The PDK used here is IHP SG13G2 with a modified .lib file: the timing, capacitance and power values were changed, while the .lef, .gds and wire RC files are unchanged. All results below are for the modified .lib, and differ from what the original PDK gives.

[config.mk]
export PLATFORM = ihp-sg13g2
export DESIGN_NAME = dla_particle_check_flat
export DESIGN_NICKNAME = d
export VERILOG_FILES = /design/src/rtl/dla_particle_check_if.sv /design/src/rtl/dla_particle_check.sv /design/src/flat_wrapper.sv
export SDC_FILE = /design/constraint.sdc
export NUM_CORES = 1
export LEC_CHECK = 0
export BUFFER_PORTS_ARGS = -buffer_cell sg13g2_buf_2
export CAP_MARGIN = 20
export CORE_MARGIN = 20
export CORE_UTILIZATION = 35
export CTS_CLUSTER_SIZE = 6
export DETAILED_ROUTE_END_ITERATION = 12
export LIB_FILES = /design/modified/sg13g2_stdcell_typ_1p20V_25C.lib
export SLEW_MARGIN = 20
export SYNTH_ARGS = -nofsm -noshare
export SYNTH_HDL_FRONTEND = slang
export SYNTH_SLANG_ARGS = --single-unit
export TNS_END_PERCENT = 10
[constraint.sdc]
create_clock -name clk -period 4.54 [get_ports clk]
set_input_delay 1.135 -clock clk [delete_from_list [all_inputs] [get_ports clk]]
set_output_delay 1.135 -clock clk [all_outputs]
set_load 0.005 [all_outputs]
[src/rtl/dla_particle_check_if.sv]
// Request/result and VRAM Avalon read signals of the DLA particle checker.
// The checker sits on the slave modport; the requester and the VRAM side
// together form the master modport.

`ifndef H_DISPLAY
`define H_DISPLAY 640
`endif
`ifndef V_DISPLAY
`define V_DISPLAY 480
`endif
`ifndef H_SIZE
`define H_SIZE 10
`endif
`ifndef V_SIZE
`define V_SIZE 9
`endif

interface dla_particle_check_if #(
  parameter int AVN_AW = 19,
  parameter int AVN_DW = 16
);
  logic [`H_SIZE-1:0] check_x;
  logic [`V_SIZE-1:0] check_y;
  logic               check_start;
  logic               check_done;
  logic               hit_boundary;
  logic               hit_neighbor;
  logic [AVN_AW-1:0]  vram_avn_address;
  logic               vram_avn_read;
  logic [AVN_DW-1:0]  vram_avn_readdata;
  logic               vram_avn_waitrequest;
  logic               vram_avn_readdatavalid;

  modport slave (
    input  check_x, check_y, check_start,
    input  vram_avn_readdata, vram_avn_waitrequest, vram_avn_readdatavalid,
    output check_done, hit_boundary, hit_neighbor,
    output vram_avn_address, vram_avn_read
  );

  modport master (
    output check_x, check_y, check_start,
    output vram_avn_readdata, vram_avn_waitrequest, vram_avn_readdatavalid,
    input  check_done, hit_boundary, hit_neighbor,
    input  vram_avn_address, vram_avn_read
  );
endinterface

[src/rtl/dla_particle_check.sv]
// DLA particle checker: decides whether a particle touches the screen edge
// or any occupied pixel among its 8 neighbours, reading VRAM one word at a
// time and stopping at the first occupied neighbour.

`ifndef H_DISPLAY
`define H_DISPLAY 640
`endif
`ifndef V_DISPLAY
`define V_DISPLAY 480
`endif
`ifndef H_SIZE
`define H_SIZE 10
`endif
`ifndef V_SIZE
`define V_SIZE 9
`endif

module dla_particle_check #(
  parameter int AVN_AW    = 19,
  parameter int AVN_DW    = 16,
  parameter int H_DISPLAY = `H_DISPLAY,
  parameter int V_DISPLAY = `V_DISPLAY
) (
  input logic clk,
  input logic rst,
  dla_particle_check_if.slave bus
);

  localparam int XW = `H_SIZE;
  localparam int YW = `V_SIZE;
  localparam logic [XW-1:0] X_MAX = XW'(H_DISPLAY - 1);
  localparam logic [YW-1:0] Y_MAX = YW'(V_DISPLAY - 1);

  typedef enum logic [4:0] {
    IDLE  = 5'b00001,
    BOUND = 5'b00010,
    READ  = 5'b00100,
    WAIT  = 5'b01000,
    DONE  = 5'b10000
  } state_t;

  state_t            state;
  logic [XW-1:0]     x;
  logic [YW-1:0]     y;
  logic [2:0]        k;
  logic              done;
  logic              hb;
  logic              hn;
  logic              rd;
  logic [AVN_AW-1:0] addr;

  // Word address of neighbour kv. Offsets are encoded as 0/1/2 and the
  // minus-one is applied after widening, so interior pixels never wrap.
  function automatic logic [AVN_AW-1:0] nbr_addr(input logic [XW-1:0] xv,
                                                 input logic [YW-1:0] yv,
                                                 input logic [2:0]    kv);
    logic [1:0]        dx;
    logic [1:0]        dy;
    logic [AVN_AW-1:0] nx;
    logic [AVN_AW-1:0] ny;
    case (kv)
      3'd0:    begin dx = 2'd0; dy = 2'd0; end
      3'd1:    begin dx = 2'd1; dy = 2'd0; end
      3'd2:    begin dx = 2'd2; dy = 2'd0; end
      3'd3:    begin dx = 2'd0; dy = 2'd1; end
      3'd4:    begin dx = 2'd2; dy = 2'd1; end
      3'd5:    begin dx = 2'd0; dy = 2'd2; end
      3'd6:    begin dx = 2'd1; dy = 2'd2; end
      default: begin dx = 2'd2; dy = 2'd2; end
    endcase
    nx = AVN_AW'(xv) + AVN_AW'(dx) - AVN_AW'(1);
    ny = AVN_AW'(yv) + AVN_AW'(dy) - AVN_AW'(1);
    return nx + ny * AVN_AW'(H_DISPLAY);
  endfunction

  // Control FSM; every output is a register updated alongside the state.
  always_ff @(posedge clk or posedge rst) begin
    if (rst) begin
      state <= IDLE;
      x     <= '0;
      y     <= '0;
      k     <= '0;
      done  <= 1'b0;
      hb    <= 1'b0;
      hn    <= 1'b0;
      rd    <= 1'b0;
      addr  <= '0;
    end else begin
      done <= 1'b0;
      case (state)
        IDLE: begin
          if (bus.check_start) begin
            x     <= bus.check_x;
            y     <= bus.check_y;
            hb    <= 1'b0;
            hn    <= 1'b0;
            state <= BOUND;
          end
        end
        BOUND: begin
          if (x == '0 || x == X_MAX || y == '0 || y == Y_MAX) begin
            hb    <= 1'b1;
            done  <= 1'b1;
            state <= DONE;
          end else begin
            k     <= 3'd0;
            addr  <= nbr_addr(x, y, 3'd0);
            rd    <= 1'b1;
            state <= READ;
          end
        end
        READ: begin
          if (!bus.vram_avn_waitrequest) begin
            rd    <= 1'b0;
            state <= WAIT;
          end
        end
        WAIT: begin
          if (bus.vram_avn_readdatavalid) begin
            if (bus.vram_avn_readdata != '0) begin
              hn    <= 1'b1;
              done  <= 1'b1;
              state <= DONE;
            end else if (k == 3'd7) begin
              done  <= 1'b1;
              state <= DONE;
            end else begin
              k     <= k + 3'd1;
              addr  <= nbr_addr(x, y, k + 3'd1);
              rd    <= 1'b1;
              state <= READ;
            end
          end
        end
        DONE: begin
          state <= IDLE;
        end
        default: begin
          rd    <= 1'b0;
          state <= IDLE;
        end
      endcase
    end
  end

  // Drive the interface straight from the registers.
  always_comb begin
    bus.check_done       = done;
    bus.hit_boundary     = hb;
    bus.hit_neighbor     = hn;
    bus.vram_avn_read    = rd;
    bus.vram_avn_address = addr;
  end

endmodule

[src/flat_wrapper.sv]
// flat-port wrapper written by rule: the top's interface ports become plain ports
module dla_particle_check_flat 
#(
  parameter int AVN_AW    = 19,
  parameter int AVN_DW    = 16,
  parameter int H_DISPLAY = `H_DISPLAY,
  parameter int V_DISPLAY = `V_DISPLAY
)
  (clk, rst, bus_check_x, bus_check_y, bus_check_start, bus_vram_avn_readdata, bus_vram_avn_waitrequest, bus_vram_avn_readdatavalid, bus_check_done, bus_hit_boundary, bus_hit_neighbor, bus_vram_avn_address, bus_vram_avn_read);
  dla_particle_check_if #(.AVN_AW(AVN_AW), .AVN_DW(AVN_DW)) bus_i ();
  input logic clk;
  input logic rst;
  input wire logic [$bits(bus_i.check_x)-1:0] bus_check_x;
  input wire logic [$bits(bus_i.check_y)-1:0] bus_check_y;
  input wire logic [$bits(bus_i.check_start)-1:0] bus_check_start;
  input wire logic [$bits(bus_i.vram_avn_readdata)-1:0] bus_vram_avn_readdata;
  input wire logic [$bits(bus_i.vram_avn_waitrequest)-1:0] bus_vram_avn_waitrequest;
  input wire logic [$bits(bus_i.vram_avn_readdatavalid)-1:0] bus_vram_avn_readdatavalid;
  output wire logic [$bits(bus_i.check_done)-1:0] bus_check_done;
  output wire logic [$bits(bus_i.hit_boundary)-1:0] bus_hit_boundary;
  output wire logic [$bits(bus_i.hit_neighbor)-1:0] bus_hit_neighbor;
  output wire logic [$bits(bus_i.vram_avn_address)-1:0] bus_vram_avn_address;
  output wire logic [$bits(bus_i.vram_avn_read)-1:0] bus_vram_avn_read;
  assign bus_i.check_x = bus_check_x;
  assign bus_i.check_y = bus_check_y;
  assign bus_i.check_start = bus_check_start;
  assign bus_i.vram_avn_readdata = bus_vram_avn_readdata;
  assign bus_i.vram_avn_waitrequest = bus_vram_avn_waitrequest;
  assign bus_i.vram_avn_readdatavalid = bus_vram_avn_readdatavalid;
  assign bus_check_done = bus_i.check_done;
  assign bus_hit_boundary = bus_i.hit_boundary;
  assign bus_hit_neighbor = bus_i.hit_neighbor;
  assign bus_vram_avn_address = bus_i.vram_avn_address;
  assign bus_vram_avn_read = bus_i.vram_avn_read;
  dla_particle_check #(.AVN_AW(AVN_AW), .AVN_DW(AVN_DW), .H_DISPLAY(H_DISPLAY), .V_DISPLAY(V_DISPLAY)) u_core (.clk(clk), .rst(rst), .bus(bus_i));
endmodule
[ihp-sg13g2_excerpts/config.mk]
# Excerpt of ihp-sg13g2/config.mk
# The design's config.mk overrides what is set with ?=.
export DONT_USE_CELLS += \
sg13g2_lgcp_1 \
sg13g2_sighold \
sg13g2_slgcp_1 \
sg13g2_dfrbp_2
export CORE_MARGIN ?= 17.5
export PLACE_DENSITY ?= 0.65
export MIN_ROUTING_LAYER    ?= Metal2
export MAX_ROUTING_LAYER    ?= Metal5
[ihp-sg13g2_excerpts/tech.lef]
# Excerpt of ihp-sg13g2/lef/sg13g2_tech.lef
LAYER Metal1
  TYPE ROUTING ;
  DIRECTION HORIZONTAL ;
  PITCH 0.42 ;
  WIDTH 0.16 ;
END Metal1
LAYER Metal2
  TYPE ROUTING ;
  DIRECTION VERTICAL ;
  PITCH 0.48 ;
  WIDTH 0.20 ;
END Metal2
LAYER Metal3
  TYPE ROUTING ;
  DIRECTION HORIZONTAL ;
  PITCH 0.42 ;
  WIDTH 0.20 ;
END Metal3
LAYER Metal4
  TYPE ROUTING ;
  DIRECTION VERTICAL ;
  PITCH 0.48 ;
  WIDTH 0.20 ;
END Metal4
LAYER Metal5
  TYPE ROUTING ;
  DIRECTION HORIZONTAL ;
  PITCH 0.42 ;
  WIDTH 0.20 ;
END Metal5
# Excerpt of ihp-sg13g2/lef/sg13g2_stdcell.lef
SITE CoreSite
  CLASS CORE ;
  SIZE 0.48 BY 3.78 ;
END CoreSite
[ihp-sg13g2_excerpts/setRC.tcl]
# Excerpt of ihp-sg13g2/setRC.tcl
# Resistance in kohm and capacitance in pF, per um of wire. Final timing uses extracted values instead.
set_layer_rc -layer Metal2 -resistance 2.53519E-03 -capacitance 1.69121E-04
set_layer_rc -layer Metal3 -resistance 1.54329E-03 -capacitance 1.82832E-04
set_layer_rc -layer Metal4 -resistance 6.31424E-04 -capacitance 1.66454E-04
set_layer_rc -layer Metal5 -resistance 6.84051E-04 -capacitance 8.57431E-05
set_wire_rc -signal -resistance 2.07259E-03 -capacitance 1.73072E-04
set_wire_rc -clock -resistance 2.48603E-03 -capacitance 1.44812E-04
[ihp-sg13g2_excerpts/modified/cells.lib]
/* modified .lib (not the original values) */
/* Excerpt of the modified library that the flow read. Cells: for some kinds of gate, the type with
   the most total area after synthesis of run 1. Some cells of the worst setup path after synthesis
   of run 1 are included. Some of that path's arcs have their delay table, with only the index
   points near the path's slews and loads. Of an arc's conditions, only those that set its delay on
   the path are kept. Further tables are examples, with their first few index points only. Other
   cells, attributes and tables are omitted. */
/* /design/modified/sg13g2_stdcell_typ_1p20V_25C.lib (modified) */
library (sg13g2_stdcell_typ_1p20V_25C) {
  delay_model : table_lookup;
  capacitive_load_unit (1,pf);
  leakage_power_unit : "1pW";
  time_unit : "1ns";
  voltage_unit : "1V";
  nom_voltage : 1.2;
  power_lut_template (POWER_7x7ds1) {
    variable_1 : input_transition_time;
    variable_2 : total_output_net_capacitance;
  }
  lu_table_template (TIMING_DELAY_7x7ds1) {
    variable_1 : input_net_transition;
    variable_2 : total_output_net_capacitance;
  }
  power_lut_template (passive_POWER_7x1ds1) {
    variable_1 : input_transition_time;
  }
  cell (sg13g2_a21oi_1) {
    area : 9.072;
    cell_leakage_power : 97.3055;
    pin (Y) {
      direction : "output";
      function : "!((A1*A2)+B1)";
    }
    pin (A1) {
      direction : "input";
      capacitance : 0.00232072;
    }
    pin (A2) {
      direction : "input";
      capacitance : 0.00234811;
    }
    pin (B1) {
      direction : "input";
      capacitance : 0.00221628;
    }
  }
  cell (sg13g2_a22oi_1) {
    area : 10.8486;
    pin (Y) {
      direction : "output";
      function : "!((A1*A2)+(B1*B2))";
      timing () {
        related_pin : "A1";
        timing_sense : negative_unate;
        timing_type : combinational;
        when : "(A2 * B1)";
        cell_fall (TIMING_DELAY_7x7ds1) {
          index_1 ("0.0186, 0.0966");
          index_2 ("0.001, 0.0234");
          values ( \
            "0.0694025, 0.217885", \
            "0.118694, 0.283466" \
          );
        }
      }
    }
    pin (A1) {
      direction : "input";
      capacitance : 0.00238978;
    }
    pin (A2) {
      direction : "input";
      capacitance : 0.00238368;
    }
    pin (B1) {
      direction : "input";
      capacitance : 0.00233916;
    }
    pin (B2) {
      direction : "input";
      capacitance : 0.00232185;
    }
  }
  cell (sg13g2_and3_1) {
    area : 12.7008;
    cell_leakage_power : 134.929;
    pin (X) {
      direction : "output";
      function : "(A*B*C)";
      timing () {
        related_pin : "A";
        timing_sense : positive_unate;
        timing_type : combinational;
        cell_rise (TIMING_DELAY_7x7ds1) {
          index_1 ("0.0186, 0.0966, 0.174");
          index_2 ("0.001, 0.0234, 0.039");
          values ( \
            "0.104284, 0.191989, 0.242986", \
            "0.141172, 0.229469, 0.2808", \
            "0.168025, 0.258102, 0.309459" \
          );
        }
      }
    }
    pin (A) {
      direction : "input";
      capacitance : 0.00205393;
    }
    pin (B) {
      direction : "input";
      capacitance : 0.00203667;
    }
    pin (C) {
      direction : "input";
      capacitance : 0.00204321;
    }
  }
  cell (sg13g2_buf_1) {
    area : 7.2576;
    cell_leakage_power : 63.9839;
    pin (X) {
      direction : "output";
      function : "A";
    }
    pin (A) {
      direction : "input";
      capacitance : 0.00181071;
    }
  }
  cell (sg13g2_buf_16) {
    area : 45.36;
    pin (X) {
      direction : "output";
      function : "A";
      timing () {
        related_pin : "A";
        timing_sense : positive_unate;
        timing_type : combinational;
        cell_fall (TIMING_DELAY_7x7ds1) {
          index_1 ("0.0186, 0.0966");
          index_2 ("0.001, 0.3744");
          values ( \
            "0.0845847, 0.17361", \
            "0.13421, 0.22497" \
          );
        }
      }
    }
    pin (A) {
      direction : "input";
      capacitance : 0.0136399;
    }
  }
  cell (sg13g2_dfrbpq_1) {
    area : 48.9888;
    cell_leakage_power : 280.784;
    pin (Q) {
      direction : "output";
      function : "IQ";
      timing () {
        related_pin : "CLK";
        timing_sense : non_unate;
        timing_type : rising_edge;
        cell_fall (TIMING_DELAY_7x7ds1) {
          index_1 ("0.0186, 0.0966");
          index_2 ("0.001, 0.0234, 0.039");
          values ( \
            "0.177428, 0.240486, 0.280291", \
            "0.220678, 0.283881, 0.323843" \
          );
        }
      }
    }
    pin (CLK) {
      direction : "input";
      capacitance : 0.00213265;
      internal_power () {
        rise_power (passive_POWER_7x1ds1) {
          index_1 ("0.0186, 0.0966");
          values ( \
            "0.00817463, 0.00788877" \
          );
        }
      }
    }
    pin (D) {
      direction : "input";
      capacitance : 0.00109311;
    }
    pin (RESET_B) {
      direction : "input";
      capacitance : 0.00391673;
    }
    ff (IQ,IQN) {
      clear : "RESET_B'";
      clocked_on : "CLK";
      next_state : "D";
    }
  }
  cell (sg13g2_inv_1) {
    area : 5.4432;
    cell_leakage_power : 29.6115;
    pin (Y) {
      direction : "output";
      function : "!(A)";
      timing () {
        related_pin : "A";
        timing_sense : negative_unate;
        timing_type : combinational;
        cell_rise (TIMING_DELAY_7x7ds1) {
          index_1 ("0.0186, 0.0966");
          index_2 ("0.001, 0.0234, 0.039");
          values ( \
            "0.0259115, 0.10697, 0.161453", \
            "0.0501901, 0.160498, 0.217151" \
          );
        }
      }
    }
    pin (A) {
      direction : "input";
      capacitance : 0.00220794;
    }
  }
  cell (sg13g2_mux2_1) {
    area : 18.144;
    cell_leakage_power : 199.535;
    pin (X) {
      direction : "output";
      function : "(!S*A0)+(S*A1)";
      timing () {
        related_pin : "A0";
        timing_sense : positive_unate;
        timing_type : combinational;
        cell_rise (TIMING_DELAY_7x7ds1) {
          index_1 ("0.0186, 0.0966");
          index_2 ("0.001, 0.0234, 0.039");
          values ( \
            "0.113533, 0.215019, 0.278809", \
            "0.164568, 0.266532, 0.330461" \
          );
        }
      }
    }
    pin (A0) {
      direction : "input";
      capacitance : 0.00258591;
    }
    pin (A1) {
      direction : "input";
      capacitance : 0.00268269;
    }
    pin (S) {
      direction : "input";
      capacitance : 0.00469679;
    }
  }
  cell (sg13g2_nand2_1) {
    area : 7.2576;
    cell_leakage_power : 70.6837;
    pin (Y) {
      direction : "output";
      function : "!(A*B)";
      timing () {
        related_pin : "B";
        timing_sense : negative_unate;
        timing_type : combinational;
        cell_fall (TIMING_DELAY_7x7ds1) {
          index_1 ("0.0186, 0.0966");
          index_2 ("0.001, 0.0234");
          values ( \
            "0.0539938, 0.19739", \
            "0.0919294, 0.254192" \
          );
        }
      }
    }
    pin (A) {
      direction : "input";
      capacitance : 0.00265506;
    }
    pin (B) {
      direction : "input";
      capacitance : 0.00273987;
    }
  }
  cell (sg13g2_nor2_1) {
    area : 7.2576;
    cell_leakage_power : 53.9003;
    pin (Y) {
      direction : "output";
      function : "!(A+B)";
    }
    pin (A) {
      direction : "input";
      capacitance : 0.00273661;
    }
    pin (B) {
      direction : "input";
      capacitance : 0.00262715;
    }
  }
  cell (sg13g2_nor2_2) {
    area : 10.8864;
    pin (Y) {
      direction : "output";
      function : "!(A+B)";
      timing () {
        related_pin : "A";
        timing_sense : negative_unate;
        timing_type : combinational;
        cell_rise (TIMING_DELAY_7x7ds1) {
          index_1 ("0.0186, 0.0966");
          index_2 ("0.001, 0.0234");
          values ( \
            "0.0563343, 0.15187", \
            "0.0897012, 0.195764" \
          );
        }
      }
    }
    pin (A) {
      direction : "input";
      capacitance : 0.00522299;
    }
    pin (B) {
      direction : "input";
      capacitance : 0.00504389;
    }
  }
  cell (sg13g2_o21ai_1) {
    area : 9.072;
    cell_leakage_power : 75.984;
    pin (Y) {
      direction : "output";
      function : "!((A1+A2)*B1)";
      timing () {
        related_pin : "A2";
        timing_sense : negative_unate;
        timing_type : combinational;
        cell_fall (TIMING_DELAY_7x7ds1) {
          index_1 ("0.0186, 0.0966");
          index_2 ("0.001, 0.0234, 0.039");
          values ( \
            "0.0467937, 0.159071, 0.235453", \
            "0.0744531, 0.200802, 0.278171" \
          );
        }
      }
      internal_power () {
        related_pin : "B1";
        rise_power (POWER_7x7ds1) {
          index_1 ("0.0186, 0.0966, 0.174");
          index_2 ("0.001, 0.0234");
          values ( \
            "0.00115651, 0.00150723", \
            "0.00105178, 0.00134604", \
            "0.00115304, 0.00124726" \
          );
        }
      }
    }
    pin (A1) {
      direction : "input";
      capacitance : 0.00323669;
    }
    pin (A2) {
      direction : "input";
      capacitance : 0.00320698;
    }
    pin (B1) {
      direction : "input";
      capacitance : 0.00308124;
    }
  }
  cell (sg13g2_or3_1) {
    area : 12.7008;
    cell_leakage_power : 69.4961;
    pin (X) {
      direction : "output";
      function : "(A+B+C)";
    }
    pin (A) {
      direction : "input";
      capacitance : 0.0025164;
    }
    pin (B) {
      direction : "input";
      capacitance : 0.0024518;
    }
    pin (C) {
      direction : "input";
      capacitance : 0.00233099;
    }
  }
  cell (sg13g2_or3_2) {
    area : 14.5152;
    pin (X) {
      direction : "output";
      function : "(A+B+C)";
      timing () {
        related_pin : "A";
        timing_sense : positive_unate;
        timing_type : combinational;
        cell_fall (TIMING_DELAY_7x7ds1) {
          index_1 ("0.0186, 0.0966, 0.174, 0.3294");
          index_2 ("0.001, 0.0468");
          values ( \
            "0.252333, 0.389316", \
            "0.293518, 0.431393", \
            "0.324209, 0.462589", \
            "0.372748, 0.515035" \
          );
        }
      }
    }
    pin (A) {
      direction : "input";
      capacitance : 0.00250812;
    }
    pin (B) {
      direction : "input";
      capacitance : 0.00244589;
    }
    pin (C) {
      direction : "input";
      capacitance : 0.00232481;
    }
  }
  cell (sg13g2_xnor2_1) {
    area : 14.5152;
    cell_leakage_power : 179.186;
    pin (Y) {
      direction : "output";
      function : "!(A^B)";
      timing () {
        related_pin : "A";
        timing_sense : non_unate;
        timing_type : combinational;
        cell_rise (TIMING_DELAY_7x7ds1) {
          index_1 ("0.0186, 0.0966, 0.174");
          index_2 ("0.001, 0.0234");
          values ( \
            "0.0451488, 0.154724", \
            "0.0680084, 0.181424", \
            "0.0822092, 0.204485" \
          );
        }
      }
      internal_power () {
        related_pin : "B";
        rise_power (POWER_7x7ds1) {
          index_1 ("0.0186, 0.0966");
          index_2 ("0.001, 0.0234");
          values ( \
            "0.00636373, 0.00633728", \
            "0.00609398, 0.0062201" \
          );
        }
      }
    }
    pin (A) {
      direction : "input";
      capacitance : 0.00416012;
    }
    pin (B) {
      direction : "input";
      capacitance : 0.00376535;
    }
  }
}
# results with the modified .lib
## Cells and area after synthesis of run 1, for the excerpt's cell types

Cells by type:

| cell | count | area of all instances (µm²) |
|---|---|---|
| dfrbpq_1 | 50 | 2,449.4 |
| o21ai_1 | 111 | 1,007.0 |
| xnor2_1 | 59 | 856.4 |
| nand2_1 | 104 | 754.8 |
| nor2_1 | 69 | 500.8 |
| a21oi_1 | 43 | 390.1 |
| mux2_1 | 19 | 344.7 |
| buf_1 | 39 | 283.0 |
| a22oi_1 | 21 | 227.8 |
| and3_1 | 15 | 190.5 |
| inv_1 | 26 | 141.5 |
| or3_1 | 9 | 114.3 |
| buf_16 | 2 | 90.7 |
| nor2_2 | 7 | 76.2 |
| or3_2 | 2 | 29.0 |
| other types (26) | 274 | 3,233.3 |
| all cells | 850 | 10,689.7 |

## Cell delays on the worst setup path before layout of run 1

OpenSTA, ideal clock, no wires.

| launch | value |
|---|---|
| kind | register -> register |
| clock arrival at the launching flip-flop | 0.0000 ns |

Arc by arc:

| cell | timing arc | edges | input transition (ns) | fanout | output load (pF) | cell delay (ns) | output arrival (ns) |
|---|---|---|---|---|---|---|---|
| dfrbpq_1 | CLK to Q | rise to fall | 0.0000 | 1 | 0.0134 | 0.2020 | 0.2020 |
| buf_16 | A to X | fall to fall | 0.0576 | 10 | 0.0287 | 0.1160 | 0.3181 |
| nor3_2 | A to Y | fall to rise | 0.0304 | 1 | 0.0031 | 0.1186 | 0.4367 |
| buf_4 | A to X | rise to rise | 0.0910 | 9 | 0.0248 | 0.1732 | 0.6099 |
| nand2_1 | B to Y | rise to fall | 0.0593 | 1 | 0.0023 | 0.0828 | 0.6927 |
| a21oi_1 | A2 to Y | fall to rise | 0.0510 | 2 | 0.0052 | 0.1429 | 0.8356 |
| or3_1 | B to X | rise to rise | 0.1198 | 3 | 0.0109 | 0.2091 | 1.0446 |
| o21ai_1 | A2 to Y | rise to fall | 0.0866 | 1 | 0.0023 | 0.0780 | 1.1226 |
| a221oi_1 | A2 to Y | fall to rise | 0.0460 | 1 | 0.0070 | 0.2848 | 1.4074 |
| buf_8 | A to X | rise to rise | 0.2448 | 7 | 0.0215 | 0.1917 | 1.5991 |
| a221oi_1 | B2 to Y | rise to fall | 0.0467 | 2 | 0.0052 | 0.1234 | 1.7225 |
| or3_2 | A to X | fall to fall | 0.1331 | 2 | 0.0052 | 0.3207 | 2.0432 |
| a21o_2 | B1 to X | fall to fall | 0.0677 | 1 | 0.0067 | 0.2293 | 2.2725 |
| buf_8 | A to X | fall to fall | 0.0572 | 5 | 0.0187 | 0.1176 | 2.3901 |
| nor2_2 | A to Y | fall to rise | 0.0321 | 3 | 0.0076 | 0.0910 | 2.4811 |
| a22oi_1 | A1 to Y | rise to fall | 0.0892 | 1 | 0.0024 | 0.1243 | 2.6054 |
| or3_1 | B to X | fall to fall | 0.0827 | 2 | 0.0047 | 0.2471 | 2.8525 |
| or3_1 | B to X | fall to fall | 0.0597 | 1 | 0.0026 | 0.2241 | 3.0766 |
| nand3_1 | C to Y | fall to rise | 0.0514 | 1 | 0.0011 | 0.0684 | 3.1450 |

| end of the path | value |
|---|---|
| data arrival time | 3.1450 ns |
| required time | 4.3950 ns |
| slack | 1.2500 ns |

# results with the modified .lib
==> results of run 1 <==
==> Yosys cell counts, drive strengths merged <==
master	number
o21ai	111
nand2	107
xor2	15
a221oi	24
xnor2	59
a22oi	21
or4	7
buf	87
nand4	10
and2	20
nor3	27
nor4	15
inv	30
nand2b	15
nand3	25
or2	10
dfrbpq	50
and4	6
mux2	19
or3	11
a21oi	49
nor2b	21
nand3b	8
and3	15
a21o	12
nor2	76
==> worst max-delay path, cell delays in order (launching register included) <==
cell,delay (ns)
dfrbpq_1,0.29
buf_1,0.25
nand2_1,0.19
nor3_2,0.31
buf_1,0.28
or4_1,0.27
a21oi_2,0.17
a21o_1,0.30
nor3_2,0.27
nor4_2,0.14
or3_2,0.31
o21ai_1,0.31
nand2_1,0.24
or4_1,0.31
nand3_1,0.11
or3_1,0.16
and3_1,0.13
==> logic make-up (layout without fill, tap and decap cells) <==
family,count (synthesis),in the layout,synth area share [%]
AOI/OAI and AO/OA,217,217,20.72
xor gates and xnor gates,74,74,10.05
buffers and inverters,117,180,11.34
DFF,50,50,22.91
muxes,19,19,3.225
and+or+nand+nor,373,373,31.76
==> layer usage <==
layer / GRT usage [%] / vias to the layer above
Metal1: - / 3094
Metal2: 15.25 / 2709
Metal3: 11.32 / 129
Metal4: 0.07736 / 2
Metal5: 0 / -
==> area by class of cell <==
class / instances / area, µm² / share of cell area, %
inverters: 30 / 174.2 / 1.585
flip-flops and latches: 50 / 2449 / 22.28
clock inverters: 6 / 32.66 / 0.2971
repair buffers: 135 / 1094 / 9.954
clock buffers: 9 / 212.3 / 1.931
multi-input cells: 683 / 7029 / 63.95
==> final timing paths <==
path	slack, ns	cells after the start	start	end
min reg2reg	0.34	2	u_core.bus.vram_avn_address[5]	u_core.bus.vram_avn_address[5]
min	0.34	2	u_core.bus.vram_avn_address[5]	u_core.bus.vram_avn_address[5]
min in group asynchronous	1.29	2	rst	u_core.bus.vram_avn_address[2]
max reg2reg	0.35	16	u_core.y[1]	u_core.bus.vram_avn_address[17]
max in group asynchronous	2.25	5	rst	u_core.bus.vram_avn_address[18]
max	0.35	16	u_core.y[1]	u_core.bus.vram_avn_address[17]
==> stage by stage <==
| step | setup WS [ns] | area, µm² |
|---|---|---|
| final | 0.3520 | 10990 |
| after global placement | 0.6598 | 10750 |
| after CTS | 0.4273 | 10990 |
| after global routing | 0.09603 | 10990 |
| after detailed placement | 0.4539 | 10750 |
| after floorplan | 1.250 | 10690 |
==> sequential cells by signal, summed over array words and instances (netlist names) <==
name / flops
u_core.k: 3
u_core.bus.vram_avn_address: 19
u_core.x: 10
u_core.bus.vram_avn_read: 1
u_core.bus.hit_boundary: 1
u_core.bus.hit_neighbor: 1
u_core.bus.check_done: 1
u_core.state: 5
u_core.y: 9
==> metrics.yaml, run 1 <==
route:
  routed_wl_um: 22880
  post_drt_wl_per_cell_um: 25.06
  route.metal4.wl_um: 705
  drt_iter0_drc: 371
  via_per_inst: 6.499
  drt-metal2-wl_um: 11020
  postRouteAntennaNets: 0
  top_layer: "Metal5"
  metal3_length_um: 11150
  num_vias: 5934
  firstDrtPassIters: 5
  drc_errors: 0
global_routing:
  grt.total_usage_pct: 6.562
  antenna_found_initial: 0
  first_global_vias: 5762
  grt_overflow_total: 0
  grt_start_max_net_pins: 9
  grt_pass1_wl_um: 35730
critical_path:
  worstPathMaxFanout: 8
  crit_type: "reg -> reg"
  critPathLaunchType: "flip-flop"
  worstPathRequired_ns: 4.65
  setup.worst_path.end_class: "flip-flop"
  arrival_ns: 4.29
timing:
  report.final.slew_viol_count: 0
  timing.fmax_mhz: 238.8
  tightestPinTransition_ns: 0.6683
  setup_tns_ns: 0
  finClkSkew_ns: 0.009193
  min_period_ns: 4.188
  period_share_pct: 92.25
  finalHoldViolations: 0
  drv_fanout: 0
  grt_setup_unrepaired: "no"
  holdWs_ns: 0.3429
  worst_slew_margin_rel_pct: 73.35
  setup_viol: 0
yosys:
  ys_ff_latch: 50
  avgSynthCellArea_um2: 12.58
  ys_warn_count: 1
  synth.distinct_cells: 41
  synth_top_cell_area_share_pct: 22.91
  ys_seq_area_share_pct: 22.91
  netlist_area_mm2: 0.01069
  synth_top_cells_by_area: "dfrbpq_1 23%, o21ai_1 9.4%, xnor2_1 8.0%, nand2_1 7.1%, nor2_1 4.7%"
  syn-instance-count: 850
  syn_nets: 890
  synth_area_leader_cell: "dfrbpq_1"
cells_and_area:
  drive_gt1_share_pct: 11.39
  final_common_cell: "o21ai_1"
  layout.nets: 949
  utilization_pct: 37.09
  area_delta_synth_final_pct: 2.817
  final_cell_mix: "111 x o21ai_1, 104 x nand2_1, 72 x buf_1"
  antenna_cells: 0
  nFillCells: 2005
  stdcell_count: 913
die:
  die_w_um: 214.8
  die_y_um: 214.8
  num_rows: 45
  core_mm2: 0.02964
  io_pins: 63
  start_util_pct: 36.07
  taps: 0
  dieArea_mm2: 0.04613
placed_design:
  io_buffers: 62
  dpl.hpwl_um: 18640
  gp_congestion: 0.4863
  dp_cells: 898
clock_tree:
  htreeDepth: 3
  numCtsBuffers: 9
  postCtsSetupRepairBufs: 0
  cts.root.buffer_cell: "buf_8"
  path_clk_slew_ns: 0.04
  clock_sinks: 50
  clock_path_buffers: 2
  insertion_delay_ns: 0.25
  hold_buffers: 0
  cts_resized: 0
  cts_tree: "built"
hold_path:
  hold_class: "reg -> reg"
outcome:
  outcome: "completed"
job:
  drv_cap: 0
Power of run 1 is not shown: default switching activity piles up to over one toggle a cycle in this logic, so the estimate is an artifact.
==> run 2, diff against run 1 <==
--- a/config.mk
+++ b/config.mk
@@ -5,6 +5,7 @@
 export SDC_FILE = /design/constraint.sdc
 export NUM_CORES = 1
 export LEC_CHECK = 0
+export ABC_AREA = 1
 export BUFFER_PORTS_ARGS = -buffer_cell sg13g2_buf_2
 export CAP_MARGIN = 20
 export CORE_MARGIN = 20
# results with the modified .lib
==> metrics.yaml, run 2 <==
yosys:
  ys_ff_latch: 50  # unchanged
  syn-instance-count: 685  # -19%
  synth_top_cell_area_share_pct: 29.17  # +6.3 points
  synth_area_leader_cell: "dfrbpq_1"
  synth.most_common_cell: "nand2_1"
  ys_seq_area_share_pct: 29.17  # +6.3 points
  syn_nets: 725  # -19%
  avgSynthCellArea_um2: 12.26  # -2.5%
  synth.distinct_cells: 31  # -24%
  ys_warn_count: 1  # unchanged
  netlist_area_mm2: 0.008397  # -21%
  synth_top_cells_by_area: "dfrbpq_1 29%, xnor2_1 15%, o21ai_1 10%, nand2_1 8.9%, inv_1 5.9%"
  synthTopCellsByCount: "103 x nand2_1, 96 x o21ai_1, 91 x inv_1"
  synth_ff_type: "dfrbpq_1"
critical_path:
  rrSetupSlack_ns: 1.05  # +0.70 ns
  rr_startpoint: "u_core.y[0]"
  worstPathMaxFanout: 7  # -1
  r2r_end: "u_core.bus.vram_avn_address[18]"
  r2r_cells: 21  # +5
  crit_type: "reg -> reg"
  critPathLaunchType: "flip-flop"
  arrival_ns: 3.59  # -0.70 ns
  setup.worst_path.end_class: "flip-flop"
  worstPathRequired_ns: 4.64  # about the same
timing:
  drv_fanout: 0  # unchanged
  tightestPinTransition_ns: 0.3470  # -0.3213 ns
  worst_slew_margin_rel_pct: 86.16  # +13 points
  period_share_pct: 76.83  # -15 points
  finalHoldViolations: 0  # unchanged
  setup_viol: 0  # unchanged
  grt_setup_unrepaired: "no"
  timing.fmax_mhz: 286.7  # +20%
  finClkSkew_ns: 0.007830  # -0.001362 ns
  report.final.slew_viol_count: 0  # unchanged
  setup_tns_ns: 0  # unchanged
  min_period_ns: 3.488  # -0.7000 ns
die:
  num_rows: 40  # -11%
  die_w_um: 194.9  # -9.3%
  dieArea_mm2: 0.03798  # -18%
  start_util_pct: 35.93  # -0.14 points
  die_y_um: 194.9  # -9.3%
  taps: 0  # unchanged
  core_mm2: 0.02337  # -21%
  io_pins: 63  # unchanged
global_routing:
  grt_pass1_wl_um: 25210  # -29%
  first_global_vias: 4389  # -24%
  antenna_found_initial: 0  # unchanged
  grt_overflow_total: 0  # unchanged
  grt.total_usage_pct: 5.504  # -1.1 points
  grt_start_max_net_pins: 9  # unchanged
clock_tree:
  clock_sinks: 50  # unchanged
  htreeDepth: 3  # unchanged
  cts_resized: 0  # unchanged
  postCtsSetupRepairBufs: 0  # unchanged
  path_clk_slew_ns: 0.04  # about the same
  numCtsBuffers: 9  # unchanged
  hold_buffers: 0  # unchanged
  cts.root.buffer_cell: "buf_8"
  clock_path_buffers: 2  # unchanged
  cts_tree: "built"
  insertion_delay_ns: 0.23  # -0.02 ns
route:
  routed_wl_um: 15530  # -32%
  num_vias: 4263  # -28%
  metal3_length_um: 7583  # -32%
  firstDrtPassIters: 4  # -1
  drt-metal2-wl_um: 7769  # -29%
  route.metal4.wl_um: 174  # -75%
  post_drt_wl_per_cell_um: 20.16  # -20%
  drt_iter0_drc: 166  # -55%
  top_layer: "Metal4"
  postRouteAntennaNets: 0  # unchanged
  drc_errors: 0  # unchanged
  via_per_inst: 5.536  # -15%
hold_path:
  hold_depth: 2  # unchanged
  hold_end: "u_core.bus.vram_avn_address[5]"
  holdCritStartpoint: "u_core.bus.vram_avn_address[5]"
  hold_class: "reg -> reg"
placed_design:
  gp_congestion: 0.5361  # +10%
  dpl.hpwl_um: 13130  # -30%
  io_buffers: 62  # unchanged
outcome:
  outcome: "completed"
cells_and_area:
  final_common_cell: "nand2_1"
  nFillCells: 1598  # -20%
  area_delta_synth_final_pct: 8.881
  largest_reg_flops: 19  # unchanged
  antenna_cells: 0  # unchanged
  drive_gt1_share_pct: 15.06  # +3.7 points
  final_cell_mix: "103 x nand2_1, 97 x inv_1, 96 x o21ai_1"
  layout.nets: 806  # -15%
job:
  drv_cap: 0  # unchanged
## run 2: cell types whose count changed after synthesis, sizes merged, moves of 19 or more
| cell | change |
|---|---|
| buf | -66 |
| inv | +63 |
| a21oi | -26 |
| xnor2 | +25 |
| a221oi | -24 |
| mux2 | -19 |
## run 2: critical path, cell delays in order (launching register included)
cell	delay [ns]
dfrbpq_1	0.29
inv_2	0.10
nor2_1	0.08
nor2_1	0.28
nor2_1	0.21
a21oi_1	0.25
nand2_2	0.14
o21ai_1	0.18
nand2_1	0.12
o21ai_1	0.10
nand2_2	0.13
o21ai_1	0.19
nor2_2	0.11
xnor2_1	0.10
xnor2_1	0.10
nand2_2	0.09
o21ai_1	0.18
nand3_1	0.18
xnor2_1	0.12
a21oi_2	0.10
nor2b_2	0.23
nor2b_2	0.06
## run 2: logic make-up after synthesis
kind of cell,count (synthesis),synth area share [%]
and+or+nand+nor,287,28.85
AOI/OAI and AO/OA,128,14.35
buffers and inverters,114,9.313
xor gates and xnor gates,106,18.32
DFF,50,29.17
## run 2: layout make-up
cell class / instances / area (µm²) / area share [%]
Timing Repair Buffer: 91 / 772.9 / 8.454
Clock inverter: 6 / 32.66 / 0.3572
Clock buffer: 9 / 212.3 / 2.322
Inverter: 93 / 509.8 / 5.576
Multi-Input combinational cell: 521 / 5166 / 56.50
Sequential cell: 50 / 2449 / 26.79
## run 2: metal layers
layer   track usage, %  up-vias
Metal1               -     2380
Metal2           12.56     1837
Metal3           9.733       46
Metal4               0        0
Metal5               0        -
## run 2: worst max-delay path by stage
stage / startpoint / endpoint / slack [ns] / depth (start not counted)
6_report: u_core.y[0] / u_core.bus.vram_avn_address[18] / 1.05 / 21
5_1_grt: u_core.k[1] / u_core.bus.vram_avn_address[18] / 0.64 / 23
4_1_cts: u_core.k[1] / u_core.bus.vram_avn_address[18] / 1.04 / 23
3_5_place_dp: bus_vram_avn_readdata[2] / u_core.bus.vram_avn_address[1] / 0.83 / 11
3_3_place_gp: bus_vram_avn_readdata[2] / u_core.bus.vram_avn_address[2] / 0.94 / 11
2_1_floorplan: u_core.y[0] / u_core.bus.vram_avn_address[18] / 1.57 / 21
## run 2: metrics by stage
| stage | cells | hold slack (ns) | area [µm²] | utilization (%) | setup WS (ns) |
|---|---|---|---|---|---|
| after floorplan | 685 | 0.3349 | 8397 | - | 1.575 |
| after global routing | 770 | 0.3681 | 9143 | 39.12 | 0.6439 |
| after global placement | 755 | 0.3417 | 8898 | 38.07 | 0.9386 |
| final | 770 | 0.3515 | 9143 | 39.12 | 1.052 |
| after CTS | 770 | 0.3578 | 9143 | 39.12 | 1.042 |
| after detailed placement | 755 | 0.3415 | 8898 | 38.07 | 0.8302 |
Power of run 2 is left out for the same reason.
